File: config.mk
export PLATFORM = asap7
export DESIGN_NAME = memory_stage
export DESIGN_NICKNAME = d
export VERILOG_FILES = /design/src/rtl/mem_pkg.sv /design/src/rtl/mem_align.sv /design/src/rtl/memory_stage.sv
export SDC_FILE = /design/constraint.sdc
export NUM_CORES = 1
export LEC_CHECK = 0
export ABC_AREA = 0
export BUFFER_PORTS_ARGS = -buffer_cell BUFx3_ASAP7_75t_R
export CAP_MARGIN = 5
export CORE_UTILIZATION = 49
export CORNER = BC
export CTS_BUF_LIST = BUFx2_ASAP7_75t_R
export CTS_CLUSTER_DIAMETER = 20
export CTS_CLUSTER_SIZE = 25
export DETAILED_ROUTE_END_ITERATION = 6
export GPL_TIMING_DRIVEN = 0
export PLACE_DENSITY = 0.8
export SLEW_MARGIN = 40
export SYNTH_ARGS = -nofsm -noshare
export SYNTH_HDL_FRONTEND = slang
export SYNTH_SLANG_ARGS = --single-unit
File: constraint.sdc
# times in ps, capacitances in fF
create_clock -name clk -period 190 [get_ports clk]
set_clock_uncertainty 10 [all_clocks]
set_input_delay 19 -clock clk [delete_from_list [all_inputs] [get_ports clk]]
set_output_delay 19 -clock clk [all_outputs]
set_load 1 [all_outputs]
File: src/rtl/mem_pkg.sv
// Shared definitions for the memory stage: funct3 size codes, FSM state
// encoding and the access-alignment predicate.
// Exports: F3_* constants, state_e, is_misaligned().
package mem_pkg;

  localparam logic [2:0] F3_B  = 3'b000;
  localparam logic [2:0] F3_H  = 3'b001;
  localparam logic [2:0] F3_W  = 3'b010;
  localparam logic [2:0] F3_BU = 3'b100;
  localparam logic [2:0] F3_HU = 3'b101;

  typedef enum logic {
    ST_IDLE   = 1'b0,
    ST_ACCESS = 1'b1
  } state_e;

  // size is funct3[1:0]; any code other than byte/half (incl. 011) is a word.
  function automatic logic is_misaligned(input logic [1:0] size,
                                         input logic [1:0] off);
    logic mis;
    case (size)
      F3_B[1:0]: mis = 1'b0;
      F3_H[1:0]: mis = off[0];
      default:   mis = (off != 2'b00);
    endcase
    return mis;
  endfunction

endpackage

File: src/rtl/mem_align.sv
// Combinational lane logic for the memory stage.
// Store side: replicates store data across byte lanes and builds the strobes.
// Load side: selects the addressed lane of the RAM word and sign/zero-extends.
module mem_align
  import mem_pkg::*;
(
  input  logic [1:0]  st_size_i,   // store funct3[1:0]
  input  logic [1:0]  st_off_i,    // store byte offset
  input  logic [31:0] st_data_i,   // rs2 value
  output logic [31:0] st_wdata_o,  // lane-replicated data
  output logic [3:0]  st_wstrb_o,  // byte strobes
  input  logic [2:0]  ld_funct3_i, // load funct3 (bit 2 = unsigned)
  input  logic [1:0]  ld_off_i,    // load byte offset
  input  logic [31:0] ld_rdata_i,  // RAM read word
  output logic [31:0] ld_value_o   // extended load value
);

  logic [31:0] shifted;
  logic        sign_ext;

  always_comb begin
    st_wdata_o = st_data_i;
    st_wstrb_o = 4'b1111;
    case (st_size_i)
      F3_B[1:0]: begin
        st_wdata_o = {4{st_data_i[7:0]}};
        st_wstrb_o = 4'b0001 << st_off_i;
      end
      F3_H[1:0]: begin
        st_wdata_o = {2{st_data_i[15:0]}};
        st_wstrb_o = 4'b0011 << st_off_i;
      end
      default: begin
        st_wdata_o = st_data_i;
        st_wstrb_o = 4'b1111;
      end
    endcase
  end

  // Bring the addressed lane down to bit 0 before extension.
  assign shifted  = ld_rdata_i >> {ld_off_i, 3'b000};
  assign sign_ext = ~ld_funct3_i[2];

  always_comb begin
    ld_value_o = ld_rdata_i;
    case (ld_funct3_i[1:0])
      F3_B[1:0]: ld_value_o = {{24{sign_ext & shifted[7]}}, shifted[7:0]};
      F3_H[1:0]: ld_value_o = {{16{sign_ext & shifted[15]}}, shifted[15:0]};
      default:   ld_value_o = ld_rdata_i;
    endcase
  end

endmodule

File: src/rtl/memory_stage.sv
// CPU memory stage: accepts execute results, performs loads/stores on the data
// RAM via a valid/ready request, and retires a registered result to writeback.
// Ports: in_valid/result/store_data/rd/reg_write/mem_read/mem_write/funct3 from
// execute; stall upstream; mem_* RAM port; wb_* registered retirement outputs.
module memory_stage
  import mem_pkg::*;
#(
  parameter int RAM_AW = 10,
  parameter int XLEN   = 32
) (
  input  logic              clk,
  input  logic              rst,
  input  logic              in_valid,
  input  logic [XLEN-1:0]   result,
  input  logic [XLEN-1:0]   store_data,
  input  logic [4:0]        rd,
  input  logic              reg_write,
  input  logic              mem_read,
  input  logic              mem_write,
  input  logic [2:0]        funct3,
  output logic              stall,
  output logic              mem_req,
  output logic              mem_we,
  output logic [RAM_AW-1:0] mem_addr,
  output logic [XLEN-1:0]   mem_wdata,
  output logic [3:0]        mem_wstrb,
  input  logic [XLEN-1:0]   mem_rdata,
  input  logic              mem_ready,
  output logic              wb_valid,
  output logic [4:0]        wb_rd,
  output logic [XLEN-1:0]   wb_value,
  output logic              wb_reg_write,
  output logic              wb_misaligned
);

  state_e            state_q, state_d;
  logic              mem_req_q, mem_req_d;
  logic              mem_we_q, mem_we_d;
  logic [RAM_AW-1:0] mem_addr_q, mem_addr_d;
  logic [XLEN-1:0]   mem_wdata_q, mem_wdata_d;
  logic [3:0]        mem_wstrb_q, mem_wstrb_d;
  logic              wb_valid_q, wb_valid_d;
  logic [4:0]        wb_rd_q, wb_rd_d;
  logic [XLEN-1:0]   wb_value_q, wb_value_d;
  logic              wb_reg_write_q, wb_reg_write_d;
  logic              wb_misaligned_q, wb_misaligned_d;
  // Pending-access context
  logic [4:0]        rd_q, rd_d;
  logic [2:0]        f3_q, f3_d;
  logic [1:0]        off_q, off_d;
  logic              regw_q, regw_d;

  logic [XLEN-1:0]   st_wdata;
  logic [3:0]        st_wstrb;
  logic [XLEN-1:0]   ld_value;
  logic              is_mem;
  logic              unused_addr_bits;

  // Address bits above the RAM window are not decoded here.
  assign unused_addr_bits = ^result[XLEN-1:RAM_AW+2];

  assign is_mem = mem_read | mem_write;

  mem_align u_align (
    .st_size_i   (funct3[1:0]),
    .st_off_i    (result[1:0]),
    .st_data_i   (store_data),
    .st_wdata_o  (st_wdata),
    .st_wstrb_o  (st_wstrb),
    .ld_funct3_i (f3_q),
    .ld_off_i    (off_q),
    .ld_rdata_i  (mem_rdata),
    .ld_value_o  (ld_value)
  );

  always_comb begin
    state_d         = state_q;
    mem_req_d       = mem_req_q;
    mem_we_d        = mem_we_q;
    mem_addr_d      = mem_addr_q;
    mem_wdata_d     = mem_wdata_q;
    mem_wstrb_d     = mem_wstrb_q;
    wb_valid_d      = 1'b0;
    wb_rd_d         = wb_rd_q;
    wb_value_d      = wb_value_q;
    wb_reg_write_d  = wb_reg_write_q;
    wb_misaligned_d = wb_misaligned_q;
    rd_d            = rd_q;
    f3_d            = f3_q;
    off_d           = off_q;
    regw_d          = regw_q;

    case (state_q)
      ST_IDLE: begin
        if (in_valid) begin
          if (!is_mem) begin
            wb_valid_d      = 1'b1;
            wb_rd_d         = rd;
            wb_value_d      = result;
            wb_reg_write_d  = reg_write && (rd != 5'd0);
            wb_misaligned_d = 1'b0;
          end else if (is_misaligned(funct3[1:0], result[1:0])) begin
            // Retire immediately as a fault; the RAM never sees it.
            wb_valid_d      = 1'b1;
            wb_rd_d         = rd;
            wb_value_d      = result;
            wb_reg_write_d  = 1'b0;
            wb_misaligned_d = 1'b1;
          end else begin
            state_d     = ST_ACCESS;
            mem_req_d   = 1'b1;
            // A store wins when both read and write are flagged.
            mem_we_d    = mem_write;
            mem_addr_d  = result[RAM_AW+1:2];
            mem_wdata_d = st_wdata;
            mem_wstrb_d = mem_write ? st_wstrb : 4'b0000;
            rd_d        = rd;
            f3_d        = funct3;
            off_d       = result[1:0];
            regw_d      = reg_write;
          end
        end
      end
      ST_ACCESS: begin
        if (mem_ready) begin
          state_d         = ST_IDLE;
          mem_req_d       = 1'b0;
          wb_valid_d      = 1'b1;
          wb_rd_d         = rd_q;
          wb_misaligned_d = 1'b0;
          if (mem_we_q) begin
            wb_value_d     = '0;
            wb_reg_write_d = 1'b0;
          end else begin
            wb_value_d     = ld_value;
            wb_reg_write_d = regw_q && (rd_q != 5'd0);
          end
        end
      end
      default: state_d = ST_IDLE;
    endcase
  end

  always_ff @(posedge clk) begin
    if (rst) begin
      state_q         <= ST_IDLE;
      mem_req_q       <= 1'b0;
      mem_we_q        <= 1'b0;
      mem_addr_q      <= '0;
      mem_wdata_q     <= '0;
      mem_wstrb_q     <= 4'b0000;
      wb_valid_q      <= 1'b0;
      wb_rd_q         <= 5'd0;
      wb_value_q      <= '0;
      wb_reg_write_q  <= 1'b0;
      wb_misaligned_q <= 1'b0;
      rd_q            <= 5'd0;
      f3_q            <= 3'd0;
      off_q           <= 2'd0;
      regw_q          <= 1'b0;
    end else begin
      state_q         <= state_d;
      mem_req_q       <= mem_req_d;
      mem_we_q        <= mem_we_d;
      mem_addr_q      <= mem_addr_d;
      mem_wdata_q     <= mem_wdata_d;
      mem_wstrb_q     <= mem_wstrb_d;
      wb_valid_q      <= wb_valid_d;
      wb_rd_q         <= wb_rd_d;
      wb_value_q      <= wb_value_d;
      wb_reg_write_q  <= wb_reg_write_d;
      wb_misaligned_q <= wb_misaligned_d;
      rd_q            <= rd_d;
      f3_q            <= f3_d;
      off_q           <= off_d;
      regw_q          <= regw_d;
    end
  end

  assign stall         = (state_q == ST_ACCESS);
  assign mem_req       = mem_req_q;
  assign mem_we        = mem_we_q;
  assign mem_addr      = mem_addr_q;
  assign mem_wdata     = mem_wdata_q;
  assign mem_wstrb     = mem_wstrb_q;
  assign wb_valid      = wb_valid_q;
  assign wb_rd         = wb_rd_q;
  assign wb_value      = wb_value_q;
  assign wb_reg_write  = wb_reg_write_q;
  assign wb_misaligned = wb_misaligned_q;

endmodule

Word level (Yosys, flattened, before mapping)

Cells that the tools add are included.

Shifts and indexed selects: 3
Reductions and logical operators: 10
Muxes and demuxes: 44
Bitwise gates (word level): 6
Eq/ne operators: 7

Operators with widths:

| operator                                            | number |
|---|---|
| case mux 32 bit (2 select lines)                    | 3 |
| 2-to-1 mux 32 bit                                   | 5 |
| >> shifter 32 x 5 -> 16 bit                         | 1 |
| 2-to-1 mux 1 bit                                    | 23 |
| 2-to-1 mux 5 bit                                    | 4 |
| case mux 1 bit (2 select lines)                     | 6 |
| case mux 5 bit (2 select lines)                     | 1 |
| nonzero test 5 bit                                  | 2 |
| != test 2 bit, second input constant                | 4 |
| case mux 4 bit (2 select lines)                     | 1 |
| AND reduction 4 bit                                 | 2 |
| equality test 2 x 1 -> 1 bit, second input constant | 2 |
| zero test 2 bit                                     | 2 |
| 2-to-1 mux 4 bit                                    | 1 |
| left shift 1 x 2 -> 4 bit, first input constant     | 1 |
| left shift 2 x 2 -> 4 bit, first input constant     | 1 |
| != test 3 bit, second input constant                | 1 |
| inverter 1 bit                                      | 3 |
| AND reduction 3 bit                                 | 1 |
| bitwise AND 1 bit                                   | 2 |
| logical AND 1 bit                                   | 2 |
| nonzero test 2 bit                                  | 1 |
| bitwise OR 1 bit                                    | 1 |

Output and inout port bits: 89
Flip-flop bits (word level): 100

Depth between registers and ports, before layout

Gate-level depths: netlist of run 1.

Depth after elaboration: 9
Depth in mapped cells: 8
Depth with buffers taken out: 5

Hierarchy

A second synthesis of run 1 with hierarchy kept.

Cell total of the unflattened synthesis: 701
Area, all modules: 87.699 sq um

Modules (own cells, without submodules):

| module       | cells an instance | area each (sq um) | instances | sequential area each (sq um) |
|---|---|---|---|---|
| memory_stage | 514               | 69.517            | 1         | 29.160 |
| mem_align    | 187               | 18.181            | 1         | 0.000 |

Worst setup path before layout of run 1

OpenSTA, ideal clock, no wires.

Kind: register -> register
Start point: register state_q (netlist: stall)
End point: register wb_value_q[4] (netlist: wb_value[4])
Cell stages (with the launch flop): 8
Data required time: 165.0 ps
Path slack: -28.7 ps
Arrival: 193.6 ps
Path buffers: 2
Clock period less this slack: 218.7 ps
Cell sequence: DFFHQNx1 -> NAND2x2 -> AO31x2 -> BUFx2 -> AND2x2 -> BUFx3 -> AO21x1 -> OA21x2

Cells in the longest elaborated chain, start to end: 3

Ends and longest elaborated chain:

| element                                                         | line                | text |
|---|---|---|
| from (decl)                                                     | memory_stage.sv:36  | `state_e state_q, state_d;` |
| from (signal assigned)                                          | memory_stage.sv:162 | `state_q <= state_d;` |
| inverter 1 bit (no line)                                        | --                  |  |
| != test 3 bit (no line) / != test 2 bit (equally long branches) | --                  |  |
| AND reduction 3 bit (no line)                                   | --                  |  |
| to (signal assigned)                                            | memory_stage.sv:170 | `wb_value_q <= wb_value_d;` |
| to (decl)                                                       | memory_stage.sv:44  | `logic [XLEN-1:0] wb_value_q, wb_value_d;` |

Several ways; a longest one is shown, not always the timed one.
A chain may end at the register's enable or synchronous reset.

Final worst setup path of run 1

Start point: register state_q (netlist: stall)
End point: register wb_value_q[5] (netlist: wb_value[5])

The elaborated chain is that of the path after synthesis.

==> impl_metrics.json, run 1 <==
{
  "power_leakage_nw": 82.8,
  "hp-class": "primary input to flip-flop",
  "num-nets-final": 1203,
  "vias": 8558,
  "clockBufferDepth": 2,
  "cp_cell_sequence": "BUFx6f -> NAND2x2 -> AO31x2 -> BUFx6f -> AND2x4 -> BUFx12f -> AO21x1 -> OA21x2",
  "synth-warning-count": 1,
  "synth_cell_types": 30,
  "drt-initial-drc-count": 229,
  "cp_slowest_cell": "DFFHQNx2",
  "grt_pass1_vias": 7709,
  "nFillCells": 837,
  "start_kind": "flip-flop",
  "dpl.hpwl_um": 1820,
  "ys_ff_latch": 100,
  "use_m3": 0.253,
  "vias_per_cell": 7.18,
  "die-area_um2": 228,
  "grt_max_degree": 16,
  "synthesis.area_um2": 84.1,
  "seq_area_um2": 29.2,
  "setup_tns_ps": -435,
  "power.total_mw": 2.09,
  "postSynthCellCount": 712,
  "cellPowerDensity_mw_per_mm2": 17300,
  "postSynthAreaPerCell_um2": 0.118,
  "grt_pass1_wl_um": 3880,
  "initial_core_util": 0.496,
  "cts_tree": "done",
  "worst_path_most_repeated_cell": "BUFx6f",
  "grt.total_usage": 0.133,
  "cts_made_buffers": 9,
  "crit_required_ps": 223,
  "insertion_delay_ps": 52,
  "gp_congestion": 0.589,
  "die_w_um": 15.1,
  "die_y_um": 15.1,
  "areaGrowthSynthToFinish_pct": 43.3,
  "synth_nets": 823,
  "ir_drop_uv": 6200,
  "crit_family": "compound AO/OA/AOI/OAI gates",
  "violations": "setup timing",
  "max_freq_ghz": 4.84,
  "critPathBufInv": 3,
  "finalSetupViolCount": 48,
  "grt_overflow": 0,
  "core-area_um2": 169,
  "setup_slack_ps": -16.5,
  "pre_cts_ws_ps": -23.3,
  "rows": 48,
  "crit_fanout": 5,
  "multiInputGateArea_um2": 46.1,
  "arrival_ps": 239,
  "dpl-instance-area_um2": 105,
  "cts.sinks": 100,
  "maxCapViolCount": 0,
  "relSlewSlack": 0.852,
  "slowest_delay_ps": 51,
  "root_buffer": "BUFx2",
  "min_period_ps": 207,
  "htreeDepth": 3,
  "wirelength_um": 2560,
  "drc": 0,
  "wl_per_cell_um": 2.15,
  "final_area_um2": 121,
  "path_class": "flip-flop to flip-flop",
  "drive_gt1_frac": 0.629,
  "clk_pin_slew_ps": 37,
  "synth-seq-area-share": 0.347,
  "drt_pre_antenna_iters": 4,
  "gr-usage-m4": 0.0471,
  "final_core_util": 0.712,
  "period_share": 1.09,
  "diodes": 0,
  "m2_usage": 0.301,
  "rsz0062_at_grt": "yes",
  "tightest_slew_ps": 47.4,
  "hold_viol": 0,
  "end_kind": "flip-flop",
  "status": "finished, violations left",
  "port_buffers": 196,
  "final_antenna_net_count": 0,
  "gr-max-usage-layer": "M2",
  "slew_violations": 0,
  "ios": 200
}
-- where the power goes --
part           switching [mW]  leakage (nW)  internal, mW
Sequential             0.0256          16.3         0.886
Combinational           0.339          65.7         0.467
Clock                   0.279         0.723        0.0917
Total                   0.643          82.8          1.44
-- kinds of logic after synthesis --
kind of cell	synth area share
AO/OA/AOI/OAI	0.331
buffers and inverters	0.112
flip-flops	0.347
AND/OR/NAND/NOR	0.210
-- layout make-up --
cell class                 count  area share
multi-input combinational    445       0.383
timing repair buffer         369       0.254
sequential                   100       0.242
buffer                        60      0.0491
inverter                     107      0.0391
tap                           96      0.0232
clock buffer                  11     0.00665
clock inverter                 4     0.00278
-- worst min-delay path: stages --
cell and delay [ps]:
BUFx3 10, AO21x1 13, OR2x2 14, OA211x2 23
-- synthesized netlist by cell type --
cell,instances,area (um^2)
INVx1,106,4.64
DFFHQNx1,100,29.2
OA211x2,83,9.68
OA21x2,75,7.65
AND2x2,60,5.25
OR3x1,51,4.46
BUFx2,50,3.65
AO21x1,46,4.02
NAND2x1,24,2.10
OR4x1,19,1.94
AO22x1,15,1.97
AND3x1,13,1.14
OR2x2,12,1.05
OAI21x1,9,1.05
AO221x1,8,1.17
NOR2x1,8,0.700
BUFx3,6,0.525
OAI22x1,6,0.875
BUFx6f,4,0.583
AOI21x1,3,0.350
AOI221x1,3,0.612
AO32x1,2,0.233
NOR3x1,2,0.321
AND4x1,1,0.102
AND5x1,1,0.117
AO31x2,1,0.233
INVx2,1,0.0583
NAND2x2,1,0.146
OR2x6,1,0.175
OR5x1,1,0.117
-- repair_timing --
item                                    CTS  global route
gates cloned                              2             1
hold buffers                            138            11
endpoints found under the setup margin   40            62
gates resized for setup                  29             6
pin swaps                                21            19
endpoints found under the hold margin    72            11
setup buffers                            15             6
-- layer usage --
layer | routed length, um | share of wire
M7 | 0 | 0
M6 | 0 | 0
M5 | 141 | 0.055
M4 | 356 | 0.14
M3 | 1180 | 0.46
M2 | 886 | 0.35
-- metrics by stage --
stage | hold slack, ps | std cells
6_report | 3.10 | 1192
3_3_place_gp | 27.4 | 1004
2_1_floorplan | 13.2 | 712
4_1_cts | 0.0336 | 1174
5_1_grt | 0.0544 | 1192
3_5_place_dp | 27.2 | 1004
-- cells in the final DEF (no fill, tap or decap), types with 3 or more instances in the layout --
cell type    n
AO221x1      8
AOI221x1     3
NAND2x1     21
AO22x1      15
BUFx2      197
NAND2x2      4
AO21x1      46
OA211x2     83
DFFHQNx1    98
OAI21x1      9
NOR2x2       3
NOR2x1       5
BUFx3      216
OR4x1       19
OA21x2      75
OAI22x1      6
BUFx4f       3
INVx1      105
AOI21x1      3
OR2x2       12
AND3x1      13
INVx2        3
AND2x2      59
BUFx6f      22
OR3x1       51
-- worst paths after layout --
path | startpoint | end | slack (ps) | cells after the start
worst min register to register | wb_value[14] | wb_value[14] | 35 | 1
worst max register to register | stall | wb_value[5] | -17 | 8
worst min-delay path | store_data[13] | mem_wdata[13] | 3 | 4
worst max-delay path | stall | wb_value[5] | -17 | 8
-- registers in the layout, indices dropped and copies added (netlist names) --
register / cells
off_q: 2
rd_q: 5
regw_q: 1
f3_q: 3
wb_misaligned: 1
mem_wdata: 32
wb_valid: 1
mem_req: 1
wb_value: 32
stall: 1
mem_wstrb: 4
mem_addr: 10
mem_we: 1
wb_rd: 5
wb_reg_write: 1
No activity file was read; power rests on OpenSTA's default activity.
==> inputs of run 2 (changes only) <==
--- a/config.mk
+++ b/config.mk
@@ -15,6 +15,7 @@
 export CTS_CLUSTER_SIZE = 25
 export DETAILED_ROUTE_END_ITERATION = 6
 export GPL_TIMING_DRIVEN = 0
+export MAX_ROUTING_LAYER = M5
 export PLACE_DENSITY = 0.8
 export SLEW_MARGIN = 40
 export SYNTH_ARGS = -nofsm -noshare
==> run 2 against run 1 <==
Compared with the run above:
- the run still ends with setup timing unresolved
- hold slack is essentially flat
- highest routed layer unchanged
- largest cell class unchanged
- power is essentially flat
- clock power is essentially flat
==> impl_metrics.json, run 2 (same netlist as run 1, synthesis figures left out) <==
{
  "rows": 48,
  "core-area_um2": 169,
  "end_kind": "flip-flop",
  "drt-initial-drc-count": 195,
  "cellPowerDensity_mw_per_mm2": 17300,
  "ir_drop_uv": 6220,
  "die_y_um": 15.1,
  "final_core_util": 0.713,
  "tightest_slew_ps": 48.8,
  "rsz0062_at_grt": "yes",
  "dpl-instance-area_um2": 105,
  "setup_tns_ps": -441,
  "root_buffer": "BUFx2",
  "ios": 200,
  "grt_overflow": 0,
  "grt_pass1_vias": 7667,
  "dpl.hpwl_um": 1820,
  "diodes": 0,
  "hp-class": "primary input to flip-flop",
  "initial_core_util": 0.496,
  "num-nets-final": 1206,
  "setup_slack_ps": -18.1,
  "clk_pin_slew_ps": 36,
  "path_class": "flip-flop to flip-flop",
  "slowest_delay_ps": 50,
  "drt_pre_antenna_iters": 4,
  "areaGrowthSynthToFinish_pct": 43.6,
  "arrival_ps": 250,
  "cts_tree": "done",
  "r2r_setup_slack_ps": -18,
  "cp_cell_sequence": "BUFx6f -> NAND2x2 -> AO31x2 -> BUFx6f -> BUFx6f -> OA21x2 -> OR4x1 -> OA211x2",
  "start_kind": "flip-flop",
  "clockBufferDepth": 2,
  "grt.total_usage": 0.173,
  "crit_fanout": 5,
  "insertion_delay_ps": 53,
  "final_antenna_net_count": 0,
  "drive_gt1_frac": 0.630,
  "worst_path_most_repeated_cell": "BUFx6f",
  "grt_max_degree": 16,
  "crit_required_ps": 232,
  "die_w_um": 15.1,
  "nFillCells": 830,
  "max_freq_ghz": 4.80,
  "slew_violations": 0,
  "wl_per_cell_um": 2.14,
  "relSlewSlack": 0.848,
  "vias_per_cell": 7.08,
  "final_area_um2": 121,
  "period_share": 1.10,
  "cp_slowest_cell": "DFFHQNx2",
  "power_leakage_nw": 82.9,
  "seq_area_um2": 29.2,
  "violations": "setup timing",
  "port_buffers": 196,
  "min_period_ps": 208,
  "htreeDepth": 3,
  "maxCapViolCount": 0,
  "vias": 8457,
  "finalSetupViolCount": 49,
  "cts_made_buffers": 9,
  "drc": 0,
  "final_common_cell": "BUFx3",
  "gp_congestion": 0.641,
  "multiInputGateArea_um2": 46.1,
  "final_cell_mix": "BUFx3 (215), BUFx2 (200), INVx1 (105)",
  "pre_cts_ws_ps": -23.4,
  "grt_pass1_wl_um": 3880,
  "wirelength_um": 2560,
  "status": "finished, violations left",
  "die-area_um2": 228,
  "cts.sinks": 100,
  "hold_viol": 0
}
-- run 2: stage by stage --
| stage | total power, mW | instances | hold WS [ps] |
|---|---|---|---|
| after detailed placement | 1.62 | 1004 | 27.2 |
| after global placement | 1.62 | 1004 | 27.5 |
| final | 2.09 | 1195 | 3.07 |
| after floorplan | 1.40 | 712 | 13.2 |
| after CTS | 2.06 | 1174 | 0.0270 |
| after global routing | 2.14 | 1195 | 0.178 |
-- run 2: metal layers --
metal / vias up / global-route usage / routed length (um)
M1: 3229 / - / -
M7: - / - / 0
M5: 0 / 0.0527 / 154
M2: 4251 / 0.300 / 879
M6: 0 / - / 0
M4: 156 / 0.0466 / 360
M3: 821 / 0.253 / 1160
-- run 2: path summary, 6_finish.rpt --
kind,from,to,depth (start not counted)
setup reg to reg,stall,wb_value[16],8
hold reg to reg,wb_value[14],wb_value[14],1
setup / recovery,stall,wb_value[16],8
hold / removal,result[7],mem_addr[5],4
-- run 2: what timing repair did --
item,CTS,global route
endpoints found under the hold margin,72,14
hold buffers,138,14
setup endpoints to repair,40,62
pin swaps,21,19
cloned,2,1
gates resized for setup,30,6
setup buffers,15,6
-- run 2: critical path: cells and delay by family, from the launching register on --
family,cells,cell delay [ps]
AO/OA/AOI/OAI,3,67
flip-flops,1,50
buffers and inverters,3,47
AND/OR/NAND/NOR,2,30
-- run 2: report_power, final --
part           internal [mW]  switching [mW]
Combinational          0.468           0.339
Sequential             0.886          0.0257
Clock                 0.0917           0.279
-- run 2: final cells by class --
type                            count  share of cell area
Inverter                          107              0.0390
Buffer                             60              0.0493
Sequential cell                   100               0.242
Tap cell                           96              0.0232
Timing Repair Buffer              372               0.255
Multi-Input combinational cell    445               0.382
Clock buffer                       11             0.00664
Clock inverter                      4             0.00278
